The PDK used here is IHP SG13G2 with a modified .lib file: the timing, capacitance and power values were changed, while the .lef, .gds and wire RC files are unchanged. All results below are for the modified .lib, and differ from what the original PDK gives.

File: src/rtl/counter_monitor_pkg.sv
// Shared definitions for the counter monitor: FSM state encoding, default
// count width and the modular increment used to predict the next count.
package counter_pkg;

    localparam int DEF_WIDTH = 4;

    typedef enum logic [1:0] {
        IDLE    = 2'd0,
        ACQUIRE = 2'd1,
        LOCKED  = 2'd2,
        ALARM   = 2'd3
    } state_t;

    // Increment v modulo 2^w, for any w from 1 to 32.
    function automatic logic [31:0] cnt_next(input logic [31:0] v, input int unsigned w);
        logic [31:0] mask;
        mask = (w >= 32) ? '1 : ((32'd1 << w) - 32'd1);
        return (v + 32'd1) & mask;
    endfunction

endpackage

File: src/rtl/sat_counter.sv
// Event counter with synchronous clear; SATURATE selects sticking at all-ones
// versus rolling over to zero.
module sat_counter #(
    parameter int W        = 16,
    parameter bit SATURATE = 1'b1
) (
    input  logic         clk,
    input  logic         resetn,
    input  logic         clr_i,
    input  logic         inc_i,
    output logic [W-1:0] count_o
);

    logic [W-1:0] count_q, count_d;

    always_comb begin
        count_d = count_q;
        if (clr_i) begin
            count_d = '0;
        end else if (inc_i && !(SATURATE && (count_q == '1))) begin
            count_d = count_q + W'(1);
        end
    end

    always_ff @(posedge clk or negedge resetn) begin
        if (!resetn) count_q <= '0;
        else         count_q <= count_d;
    end

    assign count_o = count_q;

endmodule

File: src/rtl/counter_monitor.sv
// Receive-side checker for a free-running counter: locks onto the count
// sequence, then counts bad samples and wraps and raises a sticky alarm.
module counter_monitor
    import counter_pkg::*;
#(
    parameter int WIDTH    = DEF_WIDTH,
    parameter int LOCK_CNT = 4,
    parameter int MAX_MISS = 3,
    parameter int ERR_W    = 16,
    parameter int WRAP_W   = 16
) (
    input  logic              clk,
    input  logic              resetn,
    input  logic              mon_en,
    input  logic              clr,
    input  logic [WIDTH-1:0]  cnt,
    input  logic              cout,
    output logic              locked,
    output logic              alarm,
    output logic [ERR_W-1:0]  err_cnt,
    output logic [WRAP_W-1:0] wrap_cnt,
    output logic [WIDTH-1:0]  bad_val
);

    localparam logic [3:0] LOCK_V = 4'(LOCK_CNT);
    localparam logic [3:0] MISS_V = 4'(MAX_MISS);

    state_t             state_q, state_d;
    logic [WIDTH-1:0]   prev_q;
    logic [3:0]         run_q, run_d;
    logic [3:0]         miss_q, miss_d;
    logic               first_q, first_d;
    logic               alarm_q, alarm_d;
    logic               captured_q, captured_d;
    logic [WIDTH-1:0]   bad_val_q, bad_val_d;
    logic [WIDTH-1:0]   exp_cnt;
    logic               good;
    logic               err_inc, wrap_inc, cnt_clr;

    assign exp_cnt = WIDTH'(cnt_next(32'(prev_q), WIDTH));
    assign good    = (cnt == exp_cnt) && (cout == (cnt == '1));

    always_comb begin
        state_d    = state_q;
        run_d      = run_q;
        miss_d     = miss_q;
        first_d    = first_q;
        alarm_d    = alarm_q;
        captured_d = captured_q;
        bad_val_d  = bad_val_q;
        err_inc    = 1'b0;
        wrap_inc   = 1'b0;
        cnt_clr    = 1'b0;

        if (!mon_en) begin
            state_d = IDLE;
            run_d   = '0;
            miss_d  = '0;
        end else if (clr) begin
            state_d    = ACQUIRE;
            run_d      = '0;
            miss_d     = '0;
            first_d    = 1'b1;
            alarm_d    = 1'b0;
            captured_d = 1'b0;
            bad_val_d  = '0;
            cnt_clr    = 1'b1;
        end else begin
            case (state_q)
                IDLE: begin
                    state_d = ACQUIRE;
                    run_d   = '0;
                    first_d = 1'b1;
                end
                ACQUIRE: begin
                    // The entry sample only seeds prev_q; judging starts one edge later.
                    if (first_q) begin
                        first_d = 1'b0;
                    end else if (good) begin
                        run_d = run_q + 4'd1;
                        if (run_d == LOCK_V) begin
                            state_d = LOCKED;
                            miss_d  = '0;
                        end
                    end else begin
                        run_d = '0;
                    end
                end
                LOCKED: begin
                    if (good) begin
                        miss_d   = '0;
                        wrap_inc = (cnt == '0);
                    end else begin
                        err_inc = 1'b1;
                        miss_d  = miss_q + 4'd1;
                        if (!captured_q) begin
                            captured_d = 1'b1;
                            bad_val_d  = cnt;
                        end
                        if (miss_d == MISS_V) begin
                            alarm_d = 1'b1;
                            state_d = ALARM;
                        end
                    end
                end
                ALARM: begin
                    err_inc = !good;
                end
                default: begin
                    state_d = IDLE;
                end
            endcase
        end
    end

    always_ff @(posedge clk or negedge resetn) begin
        if (!resetn) begin
            state_q    <= IDLE;
            prev_q     <= '0;
            run_q      <= '0;
            miss_q     <= '0;
            first_q    <= 1'b0;
            alarm_q    <= 1'b0;
            captured_q <= 1'b0;
            bad_val_q  <= '0;
        end else begin
            state_q    <= state_d;
            prev_q     <= cnt;
            run_q      <= run_d;
            miss_q     <= miss_d;
            first_q    <= first_d;
            alarm_q    <= alarm_d;
            captured_q <= captured_d;
            bad_val_q  <= bad_val_d;
        end
    end

    sat_counter #(.W(ERR_W), .SATURATE(1'b1)) u_err (
        .clk     (clk),
        .resetn  (resetn),
        .clr_i   (cnt_clr),
        .inc_i   (err_inc),
        .count_o (err_cnt)
    );

    sat_counter #(.W(WRAP_W), .SATURATE(1'b0)) u_wrap (
        .clk     (clk),
        .resetn  (resetn),
        .clr_i   (cnt_clr),
        .inc_i   (wrap_inc),
        .count_o (wrap_cnt)
    );

    assign locked  = (state_q == LOCKED);
    assign alarm   = alarm_q;
    assign bad_val = bad_val_q;

endmodule

File: config.mk
export PLATFORM = ihp-sg13g2
export DESIGN_NAME = counter_monitor
export DESIGN_NICKNAME = d
export VERILOG_FILES = /design/src/rtl/counter_monitor_pkg.sv /design/src/rtl/sat_counter.sv /design/src/rtl/counter_monitor.sv
export SDC_FILE = /design/constraint.sdc
export NUM_CORES = 1
export LEC_CHECK = 0
export BUFFER_PORTS_ARGS = -buffer_cell sg13g2_buf_1
export CAP_MARGIN = 20
export CORE_MARGIN = 20
export CORE_UTILIZATION = 57
export DETAILED_ROUTE_END_ITERATION = 10
export LIB_FILES = /design/modified/sg13g2_stdcell_typ_1p20V_25C.lib
export PLACE_DENSITY = 0.81
export SLEW_MARGIN = 5
export SYNTH_ARGS = -nofsm -noshare
export SYNTH_HDL_FRONTEND = slang
export SYNTH_SLANG_ARGS = --single-unit
File: constraint.sdc
create_clock -name clk -period 1.5 [get_ports clk]
set_clock_uncertainty 0.1 [all_clocks]
set_input_delay 0.3 -clock clk [delete_from_list [all_inputs] [get_ports clk]]
set_output_delay 0.3 -clock clk [all_outputs]
set_load 0.005 [all_outputs]
File: ihp-sg13g2_excerpts/config.mk
# Excerpt of ihp-sg13g2/config.mk
# A value set with ?= is a default, which the design's own settings replace.
export DONT_USE_CELLS += \
sg13g2_lgcp_1 \
sg13g2_sighold \
sg13g2_slgcp_1 \
sg13g2_dfrbp_2
export MIN_ROUTING_LAYER    ?= Metal2
export MAX_ROUTING_LAYER    ?= Metal5
File: ihp-sg13g2_excerpts/tech.lef
# Excerpt of ihp-sg13g2/lef/sg13g2_tech.lef
LAYER Metal2
  TYPE ROUTING ;
  DIRECTION VERTICAL ;
  PITCH 0.48 ;
  WIDTH 0.20 ;
END Metal2
LAYER Metal3
  TYPE ROUTING ;
  DIRECTION HORIZONTAL ;
  PITCH 0.42 ;
  WIDTH 0.20 ;
END Metal3
LAYER Metal4
  TYPE ROUTING ;
  DIRECTION VERTICAL ;
  PITCH 0.48 ;
  WIDTH 0.20 ;
END Metal4
LAYER Metal5
  TYPE ROUTING ;
  DIRECTION HORIZONTAL ;
  PITCH 0.42 ;
  WIDTH 0.20 ;
END Metal5
# Excerpt of ihp-sg13g2/lef/sg13g2_stdcell.lef
SITE CoreSite
  CLASS CORE ;
  SIZE 0.48 BY 3.78 ;
END CoreSite
File: ihp-sg13g2_excerpts/setRC.tcl
# Excerpt of ihp-sg13g2/setRC.tcl
# kohm/um and pF/um, for estimates until the routed wires are extracted.
set_layer_rc -layer Metal2 -resistance 2.53519E-03 -capacitance 1.69121E-04
set_layer_rc -layer Metal3 -resistance 1.54329E-03 -capacitance 1.82832E-04
set_layer_rc -layer Metal4 -resistance 6.31424E-04 -capacitance 1.66454E-04
set_layer_rc -layer Metal5 -resistance 6.84051E-04 -capacitance 8.57431E-05
set_wire_rc -signal -resistance 2.07259E-03 -capacitance 1.73072E-04
set_wire_rc -clock -resistance 2.48603E-03 -capacitance 1.44812E-04
File: ihp-sg13g2_excerpts/modified/cells.lib
/* Modified .lib (not the original IHP SG13G2 values) */
/* Excerpt of the modified library that the flow read. It holds, for a selection of cell families,
   the type with the most instances after synthesis of the first run. It also covers part of the
   worst setup path after synthesis of the first run. Delay tables are given for some arcs of that
   path, cut to the rows and columns near its slews and loads. Further tables are examples, with
   their first few index points only. Other cells, attributes and tables are omitted. */
/* /design/modified/sg13g2_stdcell_typ_1p20V_25C.lib (modified) */
library (sg13g2_stdcell_typ_1p20V_25C) {
  delay_model : table_lookup;
  capacitive_load_unit (1,pf);
  leakage_power_unit : "1pW";
  time_unit : "1ns";
  voltage_unit : "1V";
  input_threshold_pct_fall : 50;
  input_threshold_pct_rise : 50;
  nom_voltage : 1.2;
  output_threshold_pct_fall : 50;
  output_threshold_pct_rise : 50;
  slew_lower_threshold_pct_fall : 20;
  slew_lower_threshold_pct_rise : 20;
  slew_upper_threshold_pct_fall : 80;
  slew_upper_threshold_pct_rise : 80;
  power_lut_template (POWER_7x7ds1) {
    variable_1 : input_transition_time;
    variable_2 : total_output_net_capacitance;
  }
  lu_table_template (TIMING_DELAY_7x7ds1) {
    variable_1 : input_net_transition;
    variable_2 : total_output_net_capacitance;
  }
  power_lut_template (passive_POWER_7x1ds1) {
    variable_1 : input_transition_time;
  }
  cell (sg13g2_a21oi_1) {
    area : 9.072;
    cell_leakage_power : 128.214;
    pin (Y) {
      direction : "output";
      function : "!((A1*A2)+B1)";
      internal_power () {
        related_pin : "B1";
        rise_power (POWER_7x7ds1) {
          index_1 ("0.0186, 0.0966, 0.174");
          index_2 ("0.001, 0.0234, 0.039");
          values ( \
            "0.00174178, 0.0020893, 0.00205724", \
            "0.00169561, 0.00189601, 0.00193331", \
            "0.00181521, 0.00183655, 0.00188277" \
          );
        }
      }
    }
    pin (A1) {
      direction : "input";
      capacitance : 0.00256183;
    }
    pin (A2) {
      direction : "input";
      capacitance : 0.00259207;
    }
    pin (B1) {
      direction : "input";
      capacitance : 0.00244655;
    }
  }
  cell (sg13g2_a21oi_2) {
    area : 14.5152;
    pin (Y) {
      direction : "output";
      function : "!((A1*A2)+B1)";
      timing () {
        related_pin : "A2";
        timing_sense : negative_unate;
        timing_type : combinational;
        cell_rise (TIMING_DELAY_7x7ds1) {
          index_1 ("0.0186, 0.0966");
          index_2 ("0.001, 0.0468, 0.078");
          values ( \
            "0.044366, 0.161579, 0.240166", \
            "0.0683373, 0.190405, 0.269102" \
          );
        }
      }
    }
    pin (A1) {
      direction : "input";
      capacitance : 0.00494108;
    }
    pin (A2) {
      direction : "input";
      capacitance : 0.00516824;
    }
    pin (B1) {
      direction : "input";
      capacitance : 0.00479409;
    }
  }
  cell (sg13g2_and2_1) {
    area : 9.072;
    cell_leakage_power : 111.464;
    pin (X) {
      direction : "output";
      function : "(A*B)";
    }
    pin (A) {
      direction : "input";
      capacitance : 0.00195777;
    }
    pin (B) {
      direction : "input";
      capacitance : 0.00195281;
    }
  }
  cell (sg13g2_and4_1) {
    area : 14.5152;
    pin (X) {
      direction : "output";
      function : "(A*B*C*D)";
      timing () {
        related_pin : "D";
        timing_sense : positive_unate;
        timing_type : combinational;
        cell_rise (TIMING_DELAY_7x7ds1) {
          index_1 ("0.0186, 0.0966");
          index_2 ("0.001, 0.0234");
          values ( \
            "0.155033, 0.246992", \
            "0.186057, 0.278441" \
          );
        }
      }
    }
    pin (A) {
      direction : "input";
      capacitance : 0.00182472;
    }
    pin (B) {
      direction : "input";
      capacitance : 0.00192176;
    }
    pin (C) {
      direction : "input";
      capacitance : 0.00191822;
    }
    pin (D) {
      direction : "input";
      capacitance : 0.00192435;
    }
  }
  cell (sg13g2_buf_1) {
    area : 7.2576;
    cell_leakage_power : 129.071;
    pin (X) {
      direction : "output";
      function : "A";
    }
    pin (A) {
      direction : "input";
      capacitance : 0.00233129;
    }
  }
  cell (sg13g2_buf_4) {
    area : 14.5152;
    pin (X) {
      direction : "output";
      function : "A";
      timing () {
        related_pin : "A";
        timing_sense : positive_unate;
        timing_type : combinational;
        cell_fall (TIMING_DELAY_7x7ds1) {
          index_1 ("0.0186, 0.0966, 0.174");
          index_2 ("0.001, 0.0936");
          values ( \
            "0.0530779, 0.107649", \
            "0.0848683, 0.140297", \
            "0.105846, 0.163048" \
          );
        }
      }
    }
    pin (A) {
      direction : "input";
      capacitance : 0.00381321;
    }
  }
  cell (sg13g2_dfrbpq_1) {
    area : 48.9888;
    cell_leakage_power : 413.518;
    pin (Q) {
      direction : "output";
      function : "IQ";
      timing () {
        related_pin : "CLK";
        timing_sense : non_unate;
        timing_type : rising_edge;
        cell_rise (TIMING_DELAY_7x7ds1) {
          index_1 ("0.0186, 0.0966, 0.174");
          index_2 ("0.001, 0.0234, 0.039");
          values ( \
            "0.103166, 0.146227, 0.174816", \
            "0.127963, 0.171403, 0.200068", \
            "0.144904, 0.188265, 0.216923" \
          );
        }
      }
    }
    pin (CLK) {
      direction : "input";
      capacitance : 0.00246502;
      internal_power () {
        rise_power (passive_POWER_7x1ds1) {
          index_1 ("0.0186, 0.0966, 0.174");
          values ( \
            "0.00684902, 0.00660951, 0.00662588" \
          );
        }
      }
    }
    pin (D) {
      direction : "input";
      capacitance : 0.00126346;
    }
    pin (RESET_B) {
      direction : "input";
      capacitance : 0.00452713;
    }
    ff (IQ,IQN) {
      clear : "RESET_B'";
      clocked_on : "CLK";
      next_state : "D";
    }
  }
  cell (sg13g2_inv_1) {
    area : 5.4432;
    cell_leakage_power : 77.4939;
    pin (Y) {
      direction : "output";
      function : "!(A)";
      timing () {
        related_pin : "A";
        timing_sense : negative_unate;
        timing_type : combinational;
        cell_rise (TIMING_DELAY_7x7ds1) {
          index_1 ("0.0186, 0.0966");
          index_2 ("0.001, 0.0234, 0.039");
          values ( \
            "0.0137783, 0.0568809, 0.0858518", \
            "0.0266884, 0.0853439, 0.115469" \
          );
        }
      }
    }
    pin (A) {
      direction : "input";
      capacitance : 0.00209324;
    }
  }
  cell (sg13g2_mux2_1) {
    area : 18.144;
    cell_leakage_power : 241.412;
    pin (X) {
      direction : "output";
      function : "(!S*A0)+(S*A1)";
      timing () {
        related_pin : "A0";
        timing_sense : positive_unate;
        timing_type : combinational;
        cell_rise (TIMING_DELAY_7x7ds1) {
          index_1 ("0.0186, 0.0966, 0.174");
          index_2 ("0.001, 0.0234, 0.039");
          values ( \
            "0.0692086, 0.131073, 0.169959", \
            "0.100319, 0.162475, 0.201445", \
            "0.121489, 0.184428, 0.223523" \
          );
        }
      }
    }
    pin (A0) {
      direction : "input";
      capacitance : 0.00266933;
    }
    pin (A1) {
      direction : "input";
      capacitance : 0.00276923;
    }
    pin (S) {
      direction : "input";
      capacitance : 0.0048483;
    }
  }
  cell (sg13g2_nand2_1) {
    area : 7.2576;
    cell_leakage_power : 93.4324;
    pin (Y) {
      direction : "output";
      function : "!(A*B)";
    }
    pin (A) {
      direction : "input";
      capacitance : 0.00259734;
    }
    pin (B) {
      direction : "input";
      capacitance : 0.00268031;
    }
  }
  cell (sg13g2_nand3b_1) {
    area : 12.7008;
    pin (Y) {
      direction : "output";
      function : "!(!A_N*B*C)";
      timing () {
        related_pin : "A_N";
        timing_sense : positive_unate;
        timing_type : combinational;
        cell_rise (TIMING_DELAY_7x7ds1) {
          index_1 ("0.0186, 0.0966, 0.174");
          index_2 ("0.001, 0.0234");
          values ( \
            "0.0510643, 0.111135", \
            "0.0821627, 0.142822", \
            "0.101912, 0.162983" \
          );
        }
      }
    }
    pin (A_N) {
      direction : "input";
      capacitance : 0.0020003;
    }
    pin (B) {
      direction : "input";
      capacitance : 0.00267578;
    }
    pin (C) {
      direction : "input";
      capacitance : 0.00269086;
    }
  }
  cell (sg13g2_nor2_1) {
    area : 7.2576;
    cell_leakage_power : 59.7049;
    pin (Y) {
      direction : "output";
      function : "!(A+B)";
      timing () {
        related_pin : "A";
        timing_sense : negative_unate;
        timing_type : combinational;
        cell_rise (TIMING_DELAY_7x7ds1) {
          index_1 ("0.0186, 0.0966, 0.174");
          index_2 ("0.001, 0.0234");
          values ( \
            "0.030622, 0.126229", \
            "0.0478957, 0.148949", \
            "0.0572816, 0.168773" \
          );
        }
      }
    }
    pin (A) {
      direction : "input";
      capacitance : 0.00240214;
    }
    pin (B) {
      direction : "input";
      capacitance : 0.00230606;
    }
  }
  cell (sg13g2_o21ai_1) {
    area : 9.072;
    cell_leakage_power : 132.972;
    pin (Y) {
      direction : "output";
      function : "!((A1+A2)*B1)";
      timing () {
        related_pin : "A1";
        timing_sense : negative_unate;
        timing_type : combinational;
        cell_fall (TIMING_DELAY_7x7ds1) {
          index_1 ("0.0186, 0.0966");
          index_2 ("0.001, 0.0234, 0.039");
          values ( \
            "0.0361473, 0.11028, 0.160755", \
            "0.0571055, 0.137713, 0.188553" \
          );
        }
      }
      internal_power () {
        related_pin : "B1";
        rise_power (POWER_7x7ds1) {
          index_1 ("0.0186, 0.0966");
          index_2 ("0.001, 0.0234");
          values ( \
            "0.0017434, 0.00227209", \
            "0.00158552, 0.00202911" \
          );
        }
      }
    }
    pin (A1) {
      direction : "input";
      capacitance : 0.00360756;
    }
    pin (A2) {
      direction : "input";
      capacitance : 0.00357444;
    }
    pin (B1) {
      direction : "input";
      capacitance : 0.0034343;
    }
  }
  cell (sg13g2_or3_1) {
    area : 12.7008;
    cell_leakage_power : 71.9346;
    pin (X) {
      direction : "output";
      function : "(A+B+C)";
      timing () {
        related_pin : "B";
        timing_sense : positive_unate;
        timing_type : combinational;
        cell_fall (TIMING_DELAY_7x7ds1) {
          index_1 ("0.0186, 0.0966, 0.174");
          index_2 ("0.001, 0.0234");
          values ( \
            "0.133231, 0.211218", \
            "0.162523, 0.240788", \
            "0.184256, 0.264166" \
          );
        }
      }
    }
    pin (A) {
      direction : "input";
      capacitance : 0.00290554;
    }
    pin (B) {
      direction : "input";
      capacitance : 0.00283095;
    }
    pin (C) {
      direction : "input";
      capacitance : 0.00269145;
    }
  }
  cell (sg13g2_or4_1) {
    area : 14.5152;
    pin (X) {
      direction : "output";
      function : "(A+B+C+D)";
      timing () {
        related_pin : "B";
        timing_sense : positive_unate;
        timing_type : combinational;
        cell_fall (TIMING_DELAY_7x7ds1) {
          index_1 ("0.0966, 0.174, 0.3294");
          index_2 ("0.001, 0.0234, 0.039");
          values ( \
            "0.216165, 0.306739, 0.349813", \
            "0.236763, 0.327971, 0.37129", \
            "0.268722, 0.362993, 0.406986" \
          );
        }
      }
    }
    pin (A) {
      direction : "input";
      capacitance : 0.00289839;
    }
    pin (B) {
      direction : "input";
      capacitance : 0.00279681;
    }
    pin (C) {
      direction : "input";
      capacitance : 0.00276012;
    }
    pin (D) {
      direction : "input";
      capacitance : 0.00266816;
    }
  }
  cell (sg13g2_xnor2_1) {
    area : 14.5152;
    cell_leakage_power : 138.285;
    pin (Y) {
      direction : "output";
      function : "!(A^B)";
      timing () {
        related_pin : "A";
        timing_sense : non_unate;
        timing_type : combinational;
        cell_rise (TIMING_DELAY_7x7ds1) {
          index_1 ("0.0186, 0.0966, 0.174");
          index_2 ("0.001, 0.0234");
          values ( \
            "0.0353575, 0.12117", \
            "0.0532596, 0.142079", \
            "0.0643807, 0.160139" \
          );
        }
      }
    }
    pin (A) {
      direction : "input";
      capacitance : 0.00455365;
    }
    pin (B) {
      direction : "input";
      capacitance : 0.00412153;
    }
  }
}
# results with the modified .lib
**Yosys cells after proc, flatten, opt, wreduce, memory -nomap -nowiden**

Cells that the tools add are included.

- Memories: 0
- Output and inout bits: 38
- Bits of input ports: 9
- ROM bits: 0
- Latch bits: 0
- Memory bits (writable): 0
- Logic and storage cells: 99
- Register bits after elaboration: 53

- Multipliers: 0
- Reduce and logical (&&, ||, !) cells: 18
- Shift-type cells: 0
- $add $sub $neg: 5
- Divide/modulo/power cells: 0
- Equal/unequal tests: 19
- Bitwise operators: 0
- Multiplexer cells: 47
- $lt $le $gt $ge: 0

Operator list:

| operator | number |
|---|---|
| 16-bit 2-to-1 mux | 4 |
| 4-bit 2-to-1 mux | 14 |
| 16-bit by 1-bit adder with 16-bit output, second input constant | 2 |
| 1-bit 2-to-1 mux | 17 |
| 16-bit == test, second input constant | 1 |
| 4-bit inequality test, second input constant | 4 |
| 4-bit one-hot mux with 2 select lines | 2 |
| 2-bit 2-to-1 mux | 7 |
| 4-bit by 1-bit adder with 4-bit output, second input constant | 3 |
| 4-bit AND reduction | 3 |
| 4-bit by 1-bit inequality test with 1-bit output, second input constant | 2 |
| 2-bit nonzero test | 4 |
| 2-bit one-hot mux with 3 select lines | 1 |
| 6-bit AND reduction | 1 |
| 5-bit by 1-bit inequality test with 1-bit output, second input constant | 1 |
| 2-bit == test, second input constant | 2 |
| 4-bit by 2-bit == test with 1-bit output, second input constant | 1 |
| 4-bit by 3-bit == test with 1-bit output, second input constant | 1 |
| 4-bit == test | 1 |
| 4-bit == test, second input constant | 1 |
| 4-bit logical NOT | 1 |
| 2-bit inequality test, second input constant | 2 |
| 4-bit by 3-bit inequality test with 1-bit output, second input constant | 1 |
| 1-bit one-hot mux with 2 select lines | 2 |
| other kinds (8) | 11 |

**Depth between registers and ports, before layout**

Gate-level depths: netlist of the first run.

- Depth in word-level cells: 10
- Depth in mapped cells: 8
- Gate-level depth less buffers: 6

**Cells and area by module**

Synthesis of the first run repeated with hierarchy kept, for this count alone.

- Cells, all modules: 303
- Area, all modules: 4,998.6 µm²

Modules (own cells, without submodules):

| module | area each (µm²) | instances | cells an instance | sequential area each (µm²) |
|---|---|---|---|---|
| counter_monitor | 2,141.0 | 1 | 140 | 1,028.8 |
| sat_counter at u_err | 1,462.4 | 1 | 86 | 783.8 |
| sat_counter at u_wrap | 1,395.3 | 1 | 77 | 783.8 |

**Least setup slack after synthesis of the first run**

OpenSTA, ideal clock, no wires.

- Path type: input port to flip-flop
- Start: in cnt[2]
- End: reg u_wrap.count_q[15], in the netlist u_wrap.count_o[15]
- Path buffers: 1
- Library setup time: 0.080 ns
- Stages: 7
- Slack: 0.135 ns
- Data required time: 1.320 ns
- Arrival: 1.185 ns
- Cells stage by stage: nand3b_1 > and4_1 > o21ai_1 > or4_1 > buf_4 > or3_1 > a21oi_2

- Longest elaborated chain between the ends: 8
- Elaborated cells on any way between the ends: 10
- Those cells by class: eq/ne: 3; mux: 4; reduce/logical: 3

RTL lines:

| what | RTL line | text |
|---|---|---|
| start: declaration | counter_monitor.sv:16 | `input logic [WIDTH-1:0] cnt,` |
| 4-bit == test | counter_monitor.sv:41 | `assign good = (cnt == exp_cnt) && (cout == (cnt == '1));` |
| 1-bit == test | counter_monitor.sv:41 |  |
| 1-bit logical AND | counter_monitor.sv:41 |  |
| 1-bit 2-to-1 mux * | counter_monitor.sv:90 | `if (good) begin` |
| 1-bit 2-to-1 mux * | counter_monitor.sv:69 | `case (state_q)` |
| 1-bit 2-to-1 mux * | counter_monitor.sv:59 | `end else if (clr) begin` |
| 1-bit 2-to-1 mux * | counter_monitor.sv:55 | `if (!mon_en) begin` |
| 2-bit nonzero test (no source line) * | n/a |  |
| end signal: assignment | sat_counter.sv:27 | `else count_q <= count_d;` |
| end: declaration | sat_counter.sv:14 | `logic [W-1:0] count_q, count_d;` |

Mark *: on every way between the ends. The rest lies on a longest branch, timed or not.
A chain may end at the register's enable or synchronous reset.

**Worst setup path in the final report of the first run**

- Start: in cnt[0]
- End: reg u_wrap.count_q[11], in the netlist u_wrap.count_o[11]

Same word-level chain as after synthesis.

**Cells and area after synthesis of the first run, for the excerpt's cell types**

Instances and area:

| cell | number | area (µm²) |
|---|---|---|
| dfrbpq_1 | 53 | 2,596.4 |
| a21oi_1 | 30 | 272.2 |
| o21ai_1 | 29 | 263.1 |
| inv_1 | 24 | 130.6 |
| nor2_1 | 23 | 166.9 |
| nand2_1 | 18 | 130.6 |
| or3_1 | 13 | 165.1 |
| xnor2_1 | 11 | 159.7 |
| buf_1 | 9 | 65.3 |
| nand3b_1 | 8 | 101.6 |
| and2_1 | 7 | 63.5 |
| mux2_1 | 6 | 108.9 |
| and4_1 | 5 | 72.6 |
| a21oi_2 | 1 | 14.5 |
| buf_4 | 1 | 14.5 |
| or4_1 | 1 | 14.5 |
| types not in the excerpt (13) | 92 | 928.9 |
| total | 331 | 5,269.0 |

**Cell delays on the worst setup path before layout of the first run**

OpenSTA, ideal clock, no wires.

- Path type: input port to flip-flop
- Arrival at the input port: 0.3000 ns

Arcs:

| cell | pins | transitions | slew at the input (ns) | fanout | load (pF) | cell delay (ns) | arrival at the output (ns) |
|---|---|---|---|---|---|---|---|
| nand3b_1 | A_N -> Y | rise -> rise | 0.0000 | 2 | 0.0048 | 0.0538 | 0.3538 |
| and4_1 | D -> X | rise -> rise | 0.0403 | 1 | 0.0037 | 0.1748 | 0.5285 |
| o21ai_1 | A1 -> Y | rise -> fall | 0.0464 | 7 | 0.0197 | 0.1073 | 0.6358 |
| or4_1 | B -> X | fall -> fall | 0.1032 | 3 | 0.0092 | 0.2512 | 0.8870 |
| buf_4 | A -> X | fall -> fall | 0.0646 | 10 | 0.0348 | 0.0919 | 0.9790 |
| or3_1 | B -> X | fall -> fall | 0.0359 | 1 | 0.0051 | 0.1540 | 1.1329 |
| a21oi_2 | A2 -> Y | fall -> rise | 0.0428 | 1 | 0.0012 | 0.0524 | 1.1854 |

- Arrival: 1.1854 ns
- Data required time: 1.3202 ns
- Slack: 0.1348 ns

# results with the modified .lib
==> results of run 1 <==
-- layer usage --
layer	vias up	global-route usage	wire length, µm
Metal1	1374	-	-
Metal2	1248	0.2013	5159
Metal3	72	0.1094	4216
Metal4	0	0.0002584	344
Metal5	-	0	0
-- power by group --
group	switching, µW	internal, µW
registers	10.4	1190
logic	78.4	45.9
clock network	279	270
total	367	1510
-- worst max-delay path, cell delays in order --
cell and delay, ns:
buf_1 0.11, inv_1 0.05, nor4_1 0.11, a221oi_1 0.11, buf_8 0.09, or4_1 0.27, buf_1 0.13, o21ai_1 0.08
a21oi_1 0.06
-- area by class of cell --
cell class	instances	area (µm²)
timing repair buffer	82	624.2
multi-input combinational	241	2435
inverter	24	130.6
sequential	53	2596
fill	410	2722
clock buffer	12	157.9
-- logic make-up (layout without fill, tap and decap cells) --
kind of cell	count (synthesis)	count (layout)	synth area share
AND/OR/NAND/NOR	153	153	0.2793
buffers and inverters	37	118	0.04511
flip-flops	53	53	0.4928
multiplexers	6	6	0.02066
AO/OA/AOI/OAI	69	69	0.1264
XOR/XNOR	13	13	0.03581
-- flip-flops by register name (all words and copies together) (netlist names) --
signal and count:
u_err.count_o 16, u_wrap.count_o 16, bad_val 4, miss_q 4
prev_q 4, run_q 4, state_q 2, alarm 1
captured_q 1, first_q 1
-- cell usage in the layout, fill, tap and decap left out, drive strengths merged, types with 2 or more instances in the layout --
cell type	n
nand3b	8
a21o	6
or3	13
o21ai	29
nand2	18
inv	24
a21oi	31
nand4	11
nor2	23
nand3	13
nor3	16
mux2	6
or2	2
buf	94
a221oi	2
nor2b	8
nor4	14
xor2	2
and4	5
nand2b	13
dfrbpq	53
xnor2	11
and2	7
-- through the flow --
stage / util / setup slack [ns] / power (µW) / std cells / hold slack (ns)
2_1_floorplan: - / 0.1348 / 1271 / 331 / 0.07741
3_3_place_gp: 0.6677 / 0.05682 / 1336 / 400 / 0.08517
3_5_place_dp: 0.6677 / 0.02070 / 1342 / 400 / 0.08859
4_1_cts: 0.6859 / 0.2260 / 1894 / 412 / 0.09684
5_1_grt: 0.6859 / 0.1165 / 1960 / 412 / 0.09216
6_report: 0.6859 / 0.2054 / 1878 / 412 / 0.09696
-- final timing paths --
path	slack, ns	depth (start not counted)	startpoint	to
hold / removal	0.1	2	captured_q	captured_q
hold reg to reg	0.1	2	captured_q	captured_q
setup / recovery	0.21	9	cnt[0]	u_wrap.count_o[11]
max in group asynchronous	0.72	3	resetn	u_wrap.count_o[3]
min in group asynchronous	0.24	1	resetn	captured_q
setup reg to reg	0.22	7	u_wrap.count_o[0]	u_wrap.count_o[11]
==> reports/summary.txt, run 1 <==
status: finished clean
synthesis-stage register bit count: 53
Main synth FF type: dfrbpq_1
synth warn: 1
Starting DRT DRC Count: 173
clock-pin slew on the worst setup and hold paths: 0.04 ns
post_cts resized: 0
count of final hold-check violations: 0
Synth area leader: dfrbpq_1
initial antenna violation count: 0
first-pass GRT wire length: 15,780 µm
Sum Neg Setup Slack: 0 ns
routed vias/inst: 6.539
top cells by count, synth: dfrbpq_1 (53), a21oi_1 (30), o21ai_1 (29), inv_1 (24), nor2_1 (23)
Vias: 2,694
Setup Buffers After CTS: 0
CP arrival: 1.31 ns
Area after DPL: 5786 µm²
Crit Path Class: in2reg
crit path max fanout: 8
relative slew slack: 0.9020
# Taps: 0
GPL Wtd Cong: 0.5077
routed wire length: 9720 µm
Die Y: 136.1 µm
Worst EP required: 1.51 ns
num ports: 47
DIE AREA: 18,540 µm²
layout net count: 420
unique cell type count in the Yosys netlist: 29
fin area: 5944 µm²
final setup vio count: 0
Worst Tran Pin Value: 0.2458 ns
core area: 8666 µm²
Max Fclk: 772.4 MHz
Tmin final: 1.295 ns
hpwl dp: 7678 µm
worst skew pair latency: 0.19 ns
syn avg cell area: 15.92 µm²
worst vdd ir: 4785 µV
max-slew violations: 0
CTS Root Cell: buf_4
Syn Nets: 340
vias in the first global route: 2,587
H-tree depth: 3
count leader, synth: dfrbpq_1
pins over their fanout limit: 0
TritonCTS clock tree: built
RSZ-0062 raised after global routing: false
Antenna Nets Post-Route: 0
row cnt: 24
Starting Density: 0.6080
Cells after Synth: 331
CTS sink cnt: 53
fin crit share: 0.8631
Remaining Overflow, GRT: 0
Power Density: 315.9 nW/µm²
Mapped Area: 5269 µm²
Area Overhead vs Synth: 12.81%
top cells by area, synth: dfrbpq_1 (49%), a21oi_1 (5.2%), o21ai_1 (5.0%)
share of cells above drive strength 1: 0.05097
DRT Pass-1 Iters: 4
Hold Path Class: reg2reg
Inserted Diodes: 0
total CTS buffers: 9
chip width: 136.1 µm
overall routing resource usage: 0.07492
wire per inst: 23.59 µm
drt drc: 0
# port buffers: 46
largest net degree at the start of global routing: 9
Pleak: 0.2106 µW
top cell type's share of synthesized area: 0.4928
Seq/Total Area, Yosys: 0.4928
Clock Path Buffers: 2
hold_buf cts: 0
Critical Path Sink Type: flip-flop
maxcap violations: 0
Startpoint Class: primary input
Note: power is estimated with default switching activity, not from simulation.
==> run 2, diff against run 1 <==
Settings changed: PLACE_DENSITY 0.81 to default, PLACE_DENSITY_LB_ADDON from default to 0.1.
# results with the modified .lib
==> run 2 against run 1 <==
Effect of this change:
- global-route usage fell by 0.084 points
- total power barely moved
- worst hold slack got worse by 0.0015 ns
- largest cell class unchanged
- largest power group unchanged
==> reports/summary.txt, run 2 (synthesized netlist as in run 1, its figures left out) <==
worst vdd ir: 3235 µV (-32%)
fin area: 5957 µm² (+0.21%)
wire length on Metal4: 215 µm (-38%)
pins over their fanout limit: 0 (unchanged)
CP cell instances: buf_1, nand2b_1, and2_1, a221oi_1, buf_2, or4_1, buf_4, o21ai_1, a21oi_1
Starting Density: 0.6080 (unchanged)
worst skew pair latency: 0.19 ns (about the same)
Sequential cell area: 2596 µm² (unchanged)
Critical Path Sink Type: flip-flop
fin crit share: 0.9126 (+0.04953)
highest-count cells in the layout ignoring fill and taps: buf_1 (75), dfrbpq_1 (53), a21oi_1 (30)
routed wire length: 9657 µm (-0.65%)
hold_buf cts: 0 (unchanged)
total CTS buffers: 9 (unchanged)
Starting DRT DRC Count: 177 (+2.3%)
Post-Place Cells: 402 (+0.50%)
top sig layer: Metal4
CP arrival: 1.37 ns (+0.06 ns)
layout net count: 422 (+0.48%)
Inserted Diodes: 0 (unchanged)
Die Y: 136.1 µm (unchanged)
GPL Wtd Cong: 0.4725 (-6.9%)
relative slew slack: 0.8957 (-0.006293)
Area after DPL: 5799 µm² (+0.22%)
largest net degree at the start of global routing: 9 (unchanged)
Setup Buffers After CTS: 0 (unchanged)
Pleak: 0.2045 µW (-2.9%)
most common cell after layout, fill and taps aside: buf_1
maxcap violations: 0 (unchanged)
# port buffers: 46 (unchanged)
DRT Metal2 WL: 5269 µm (+2.1%)
Area Overhead vs Synth: 13.05%
Worst EP required: 1.50 ns (about the same)
first-pass GRT wire length: 15,470 µm (-2.0%)
DIE AREA: 18,540 µm² (unchanged)
max-slew violations: 0 (unchanged)
Fill cells: 434 (+5.9%)
# Taps: 0 (unchanged)
chip width: 136.1 µm (unchanged)
crit path max fanout: 8 (unchanged)
status: finished clean
multi-input logic area: 2435 µm² (unchanged)
clock-pin slew on the worst setup and hold paths: 0.04 ns (about the same)
initial antenna violation count: 0 (unchanged)
Vias: 2,583 (-4.1%)
final setup vio count: 0 (unchanged)
row cnt: 24 (unchanged)
hpwl dp: 7492 µm (-2.4%)
Worst Tran Pin Value: 0.2616 ns (+0.01578 ns)
Clock Path Buffers: 2 (unchanged)
H-tree depth: 3 (unchanged)
DRT Pass-1 Iters: 4 (unchanged)
Metal3 WL: 4172 µm (-1.0%)
Finished Layout Cells: 414 (+0.49%)
Tmin final: 1.369 ns (+0.07429 ns)
core area: 8666 µm² (unchanged)
TritonCTS clock tree: built
Power Density: 315.4 nW/µm² (-0.15%)
Worst path max stage delay: 0.19 ns (-0.08 ns)
drt drc: 0 (unchanged)
wire per inst: 23.33 µm (-1.1%)
num ports: 47 (unchanged)
Hold Path Class: reg2reg
RSZ-0062 raised after global routing: false
routed vias/inst: 6.239 (-4.6%)
Slowest-stage cell, CP: or4_1
Max Fclk: 730.5 MHz (-5.4%)
count of final hold-check violations: 0 (unchanged)
post_cts resized: 0 (unchanged)
Crit Path Class: in2reg
Antenna Nets Post-Route: 0 (unchanged)
CTS sink cnt: 53 (unchanged)
vias in the first global route: 2,560 (-1.0%)
share of cells above drive strength 1: 0.05314 (+0.002169)
Remaining Overflow, GRT: 0 (unchanged)
overall routing resource usage: 0.07408 (-0.0008405)
Startpoint Class: primary input
Pwr Total: 1879 µW (about the same)
CTS Root Cell: buf_4
## run 2: changes by cell type in the layout (fill, tap and decap cells not counted), sizes merged
cell,previous run,this run
buf,94,96
## run 2: area by class of cell
| type | instances | area share |
|---|---|---|
| clock buffers | 12 | 0.02650 |
| multi-input cells | 241 | 0.4088 |
| flip-flops and latches | 53 | 0.4359 |
| repair buffers | 84 | 0.1069 |
| inverters | 24 | 0.02193 |
## run 2: through the flow
step / hold WS (ns) / setup TNS (ns) / util / setup WS, ns
5_1_grt: 0.1061 / 0 / 0.6874 / 0.06962
2_1_floorplan: 0.07741 / 0 / - / 0.1348
6_report: 0.09546 / 0 / 0.6874 / 0.1311
3_3_place_gp: 0.08683 / 0 / 0.6692 / 0.05393
4_1_cts: 0.09743 / 0 / 0.6874 / 0.1650
3_5_place_dp: 0.08955 / -0.07409 / 0.6692 / -0.02963
## run 2: power by group
| group | internal (µW) | switching (µW) | total (µW) |
|---|---|---|---|
| clock network | 270 | 284 | 554 |
| logic | 44.2 | 76.8 | 121 |
| registers | 1190 | 9.85 | 1200 |
| total | 1510 | 370 | 1880 |
## run 2: layer usage
layer | up-vias | track usage
Metal2 | 1171 | 0.1938
Metal3 | 38 | 0.1123
Metal5 | - | 0
Metal1 | 1374 | -
Metal4 | 0 | 0
## run 2: final timing paths
check                           start                 end  slack (ns)  cells after the start
setup / recovery               cnt[2]  u_wrap.count_o[13]        0.13                      9
hold / removal             captured_q          captured_q         0.1                      2
setup reg to reg            prev_q[2]  u_wrap.count_o[13]        0.21                      8
hold reg to reg            captured_q          captured_q         0.1                      2
max in group asynchronous      resetn            run_q[3]        0.71                      3
min in group asynchronous      resetn               alarm        0.26                      1
## run 2: worst max-delay path: cells and delay by family
kind | cells | cell delay, ns
AND/OR/NAND/NOR | 3 | 0.38
buffers and inverters | 3 | 0.38
AO/OA/AOI/OAI | 3 | 0.31
==> run 3, diff against run 2 <==
Settings changed: RECOVER_POWER from default to 50.
# results with the modified .lib
==> run 3 against run 2 <==
Effect of this change:
- critical path depth stayed put
- total power is 0.12% lower
- die area stayed put
- maximum frequency hardly changed
- clock power hardly changed
- clock-buffer cell count stayed put
- design area is 0.12% lower
- global-route usage stayed put
- largest cell class unchanged
- largest power group unchanged
- highest routed layer unchanged
==> reports/summary.txt, run 3 (synthesized netlist as in run 1, its figures left out) <==
DRT Pass-1 Iters: 4 (unchanged)
worst skew pair latency: 0.19 ns (about the same)
status: finished clean
CTS sink cnt: 53 (unchanged)
# Taps: 0 (unchanged)
routed wire length: 9661 µm (about the same)
worst vdd ir: 3236 µV (about the same)
hold_buf cts: 0 (unchanged)
routed vias/inst: 6.237 (about the same)
overall routing resource usage: 0.07408 (unchanged)
wire per inst: 23.34 µm (about the same)
CP delay by family, top: buffers and inverters
Final WS setup: 0.1316 ns (+0.0005380 ns)
DIE AREA: 18,540 µm² (unchanged)
part of the power in registers: 0.642 (about the same)
RSZ-0062 raised after global routing: false
r2r endpoint: u_wrap.count_o[13]
chip width: 136.1 µm (unchanged)
DP Worst Slack: -0.02963 ns (unchanged)
CP arrival: 1.37 ns (about the same)
top sig layer: Metal4
first-pass GRT wire length: 15,470 µm (unchanged)
fin crit share: 0.9122 (about the same)
Tmin final: 1.368 ns (-0.0005380 ns)
core area: 8666 µm² (unchanged)
Vias: 2,582 (-0.039%)
fin area: 5949 µm² (-0.12%)
post_cts resized: 0 (unchanged)
DRT Metal2 WL: 5306 µm (+0.70%)
Pwr Total: 1877 µW (-0.12%)
Worst EP required: 1.50 ns (about the same)
initial antenna violation count: 0 (unchanged)
pins over their fanout limit: 0 (unchanged)
clock power share: 0.294 (about the same)
Hold Path Class: reg2reg
# port buffers: 46 (unchanged)
Die Y: 136.1 µm (unchanged)
highest-count cells in the layout ignoring fill and taps: buf_1 (76), dfrbpq_1 (53), a21oi_1 (30)
vias in the first global route: 2,560 (unchanged)
wire length on Metal4: 194 µm (-9.8%)
Area after DPL: 5799 µm² (unchanged)
GPL Wtd Cong: 0.4725 (unchanged)
combinational share of power: 0.064 (about the same)
Critical Path Sink Type: flip-flop
Metal3 WL: 4160 µm (-0.29%)
Remaining Overflow, GRT: 0 (unchanged)
Antenna Nets Post-Route: 0 (unchanged)
hold_sp: captured_q
CP cell instances: buf_1, nand2b_1, and2_1, a221oi_1, buf_2, or4_1, buf_4, o21ai_1, a21oi_1
Clock Path Buffers: 2 (unchanged)
Power Density: 315.4 nW/µm² (about the same)
max-slew violations: 0 (unchanged)
final setup vio count: 0 (unchanged)
Crit Path Class: in2reg
R2R setup slack: 0.21 ns (about the same)
crit path max fanout: 8 (unchanged)
total CTS buffers: 9 (unchanged)
share of cells above drive strength 1: 0.05072 (-0.002415)
layout net count: 422 (unchanged)
Buf/Inv on CP: 3 (unchanged)
hold depth: 2 (unchanged)
Hold WS: 0.09531 ns (-0.0001506 ns)
hpwl dp: 7492 µm (unchanged)
Worst path max stage delay: 0.19 ns (about the same)
Hold EP: captured_q
Starting DRT DRC Count: 185 (+4.5%)
row cnt: 24 (unchanged)
worst r2r src: prev_q[2]
switching part of the total: 0.1966 (-0.0004725)
Setup Buffers After CTS: 0 (unchanged)
Switching Power: 368.9 µW (-0.36%)
count of final hold-check violations: 0 (unchanged)
num ports: 47 (unchanged)
H-tree depth: 3 (unchanged)
Pleak: 0.2047 µW (about the same)
relative slew slack: 0.8868 (-0.008875)
clock-pin slew on the worst setup and hold paths: 0.04 ns (about the same)
Inserted Diodes: 0 (unchanged)
Slowest-stage cell, CP: or4_1
maxcap violations: 0 (unchanged)
TritonCTS clock tree: built
largest net degree at the start of global routing: 9 (unchanged)
Worst Tran Pin Value: 0.2838 ns (+0.02225 ns)
Area Overhead vs Synth: 12.91%
CTS Root Cell: buf_4
Starting Density: 0.6080 (unchanged)
most common cell after layout, fill and taps aside: buf_1
drt drc: 0 (unchanged)
internal power: 1507 µW (about the same)
Max Fclk: 730.8 MHz (about the same)
cell count of the worst reg-to-reg path: 8 (unchanged)
Startpoint Class: primary input
-- run 3: per-layer routing --
layer / up-vias / GRT usage
Metal1: 1374 / -
Metal2: 1173 / 0.1938
Metal3: 35 / 0.1123
Metal4: 0 / 0
Metal5: - / 0
-- run 3: area by class of cell --
| class | count | area [µm²] |
|---|---|---|
| fillers | 435 | 2716 |
| clock buffers | 12 | 157.9 |
| flip-flops and latches | 53 | 2596 |
| repair buffers | 84 | 629.6 |
| inverters | 24 | 130.6 |
| multi-input cells | 241 | 2435 |
-- run 3: through the flow --
step	util	TNS [ns]	cells
floorplan	-	0	331
global placement	0.6692	0	402
detailed placement	0.6692	-0.07409	402
CTS	0.6874	0	414
global route	0.6866	0	414
finish	0.6866	0	414
-- run 3: worst min-delay path, stage by stage (launching register included) --
cell and delay (ns):
dfrbpq_1 0.12, inv_1 0.02, a21oi_1 0.04
-- run 3: power groups by stage --
| stage | Clock (µW) | Combinational [µW] | Sequential (µW) |
|---|---|---|---|
| 2_1_floorplan | 0 | 54.3 | 1220 |
| 3_3_place_gp | 0 | 118 | 1220 |
| 3_5_place_dp | 0 | 122 | 1220 |
| 4_1_cts | 574 | 122 | 1200 |
| 5_1_grt | 619 | 136 | 1200 |
| 6_report | 552 | 120 | 1200 |
-- run 3: worst max-delay path by stage --
stage / startpoint / endpoint / depth (start not counted)
global route: cnt[2] / u_wrap.count_o[13] / 9
floorplan: cnt[2] / u_wrap.count_o[15] / 7
CTS: cnt[2] / u_wrap.count_o[13] / 9
global placement: cnt[2] / u_wrap.count_o[15] / 7
detailed placement: cnt[2] / u_wrap.count_o[13] / 9
finish: cnt[2] / u_wrap.count_o[13] / 9
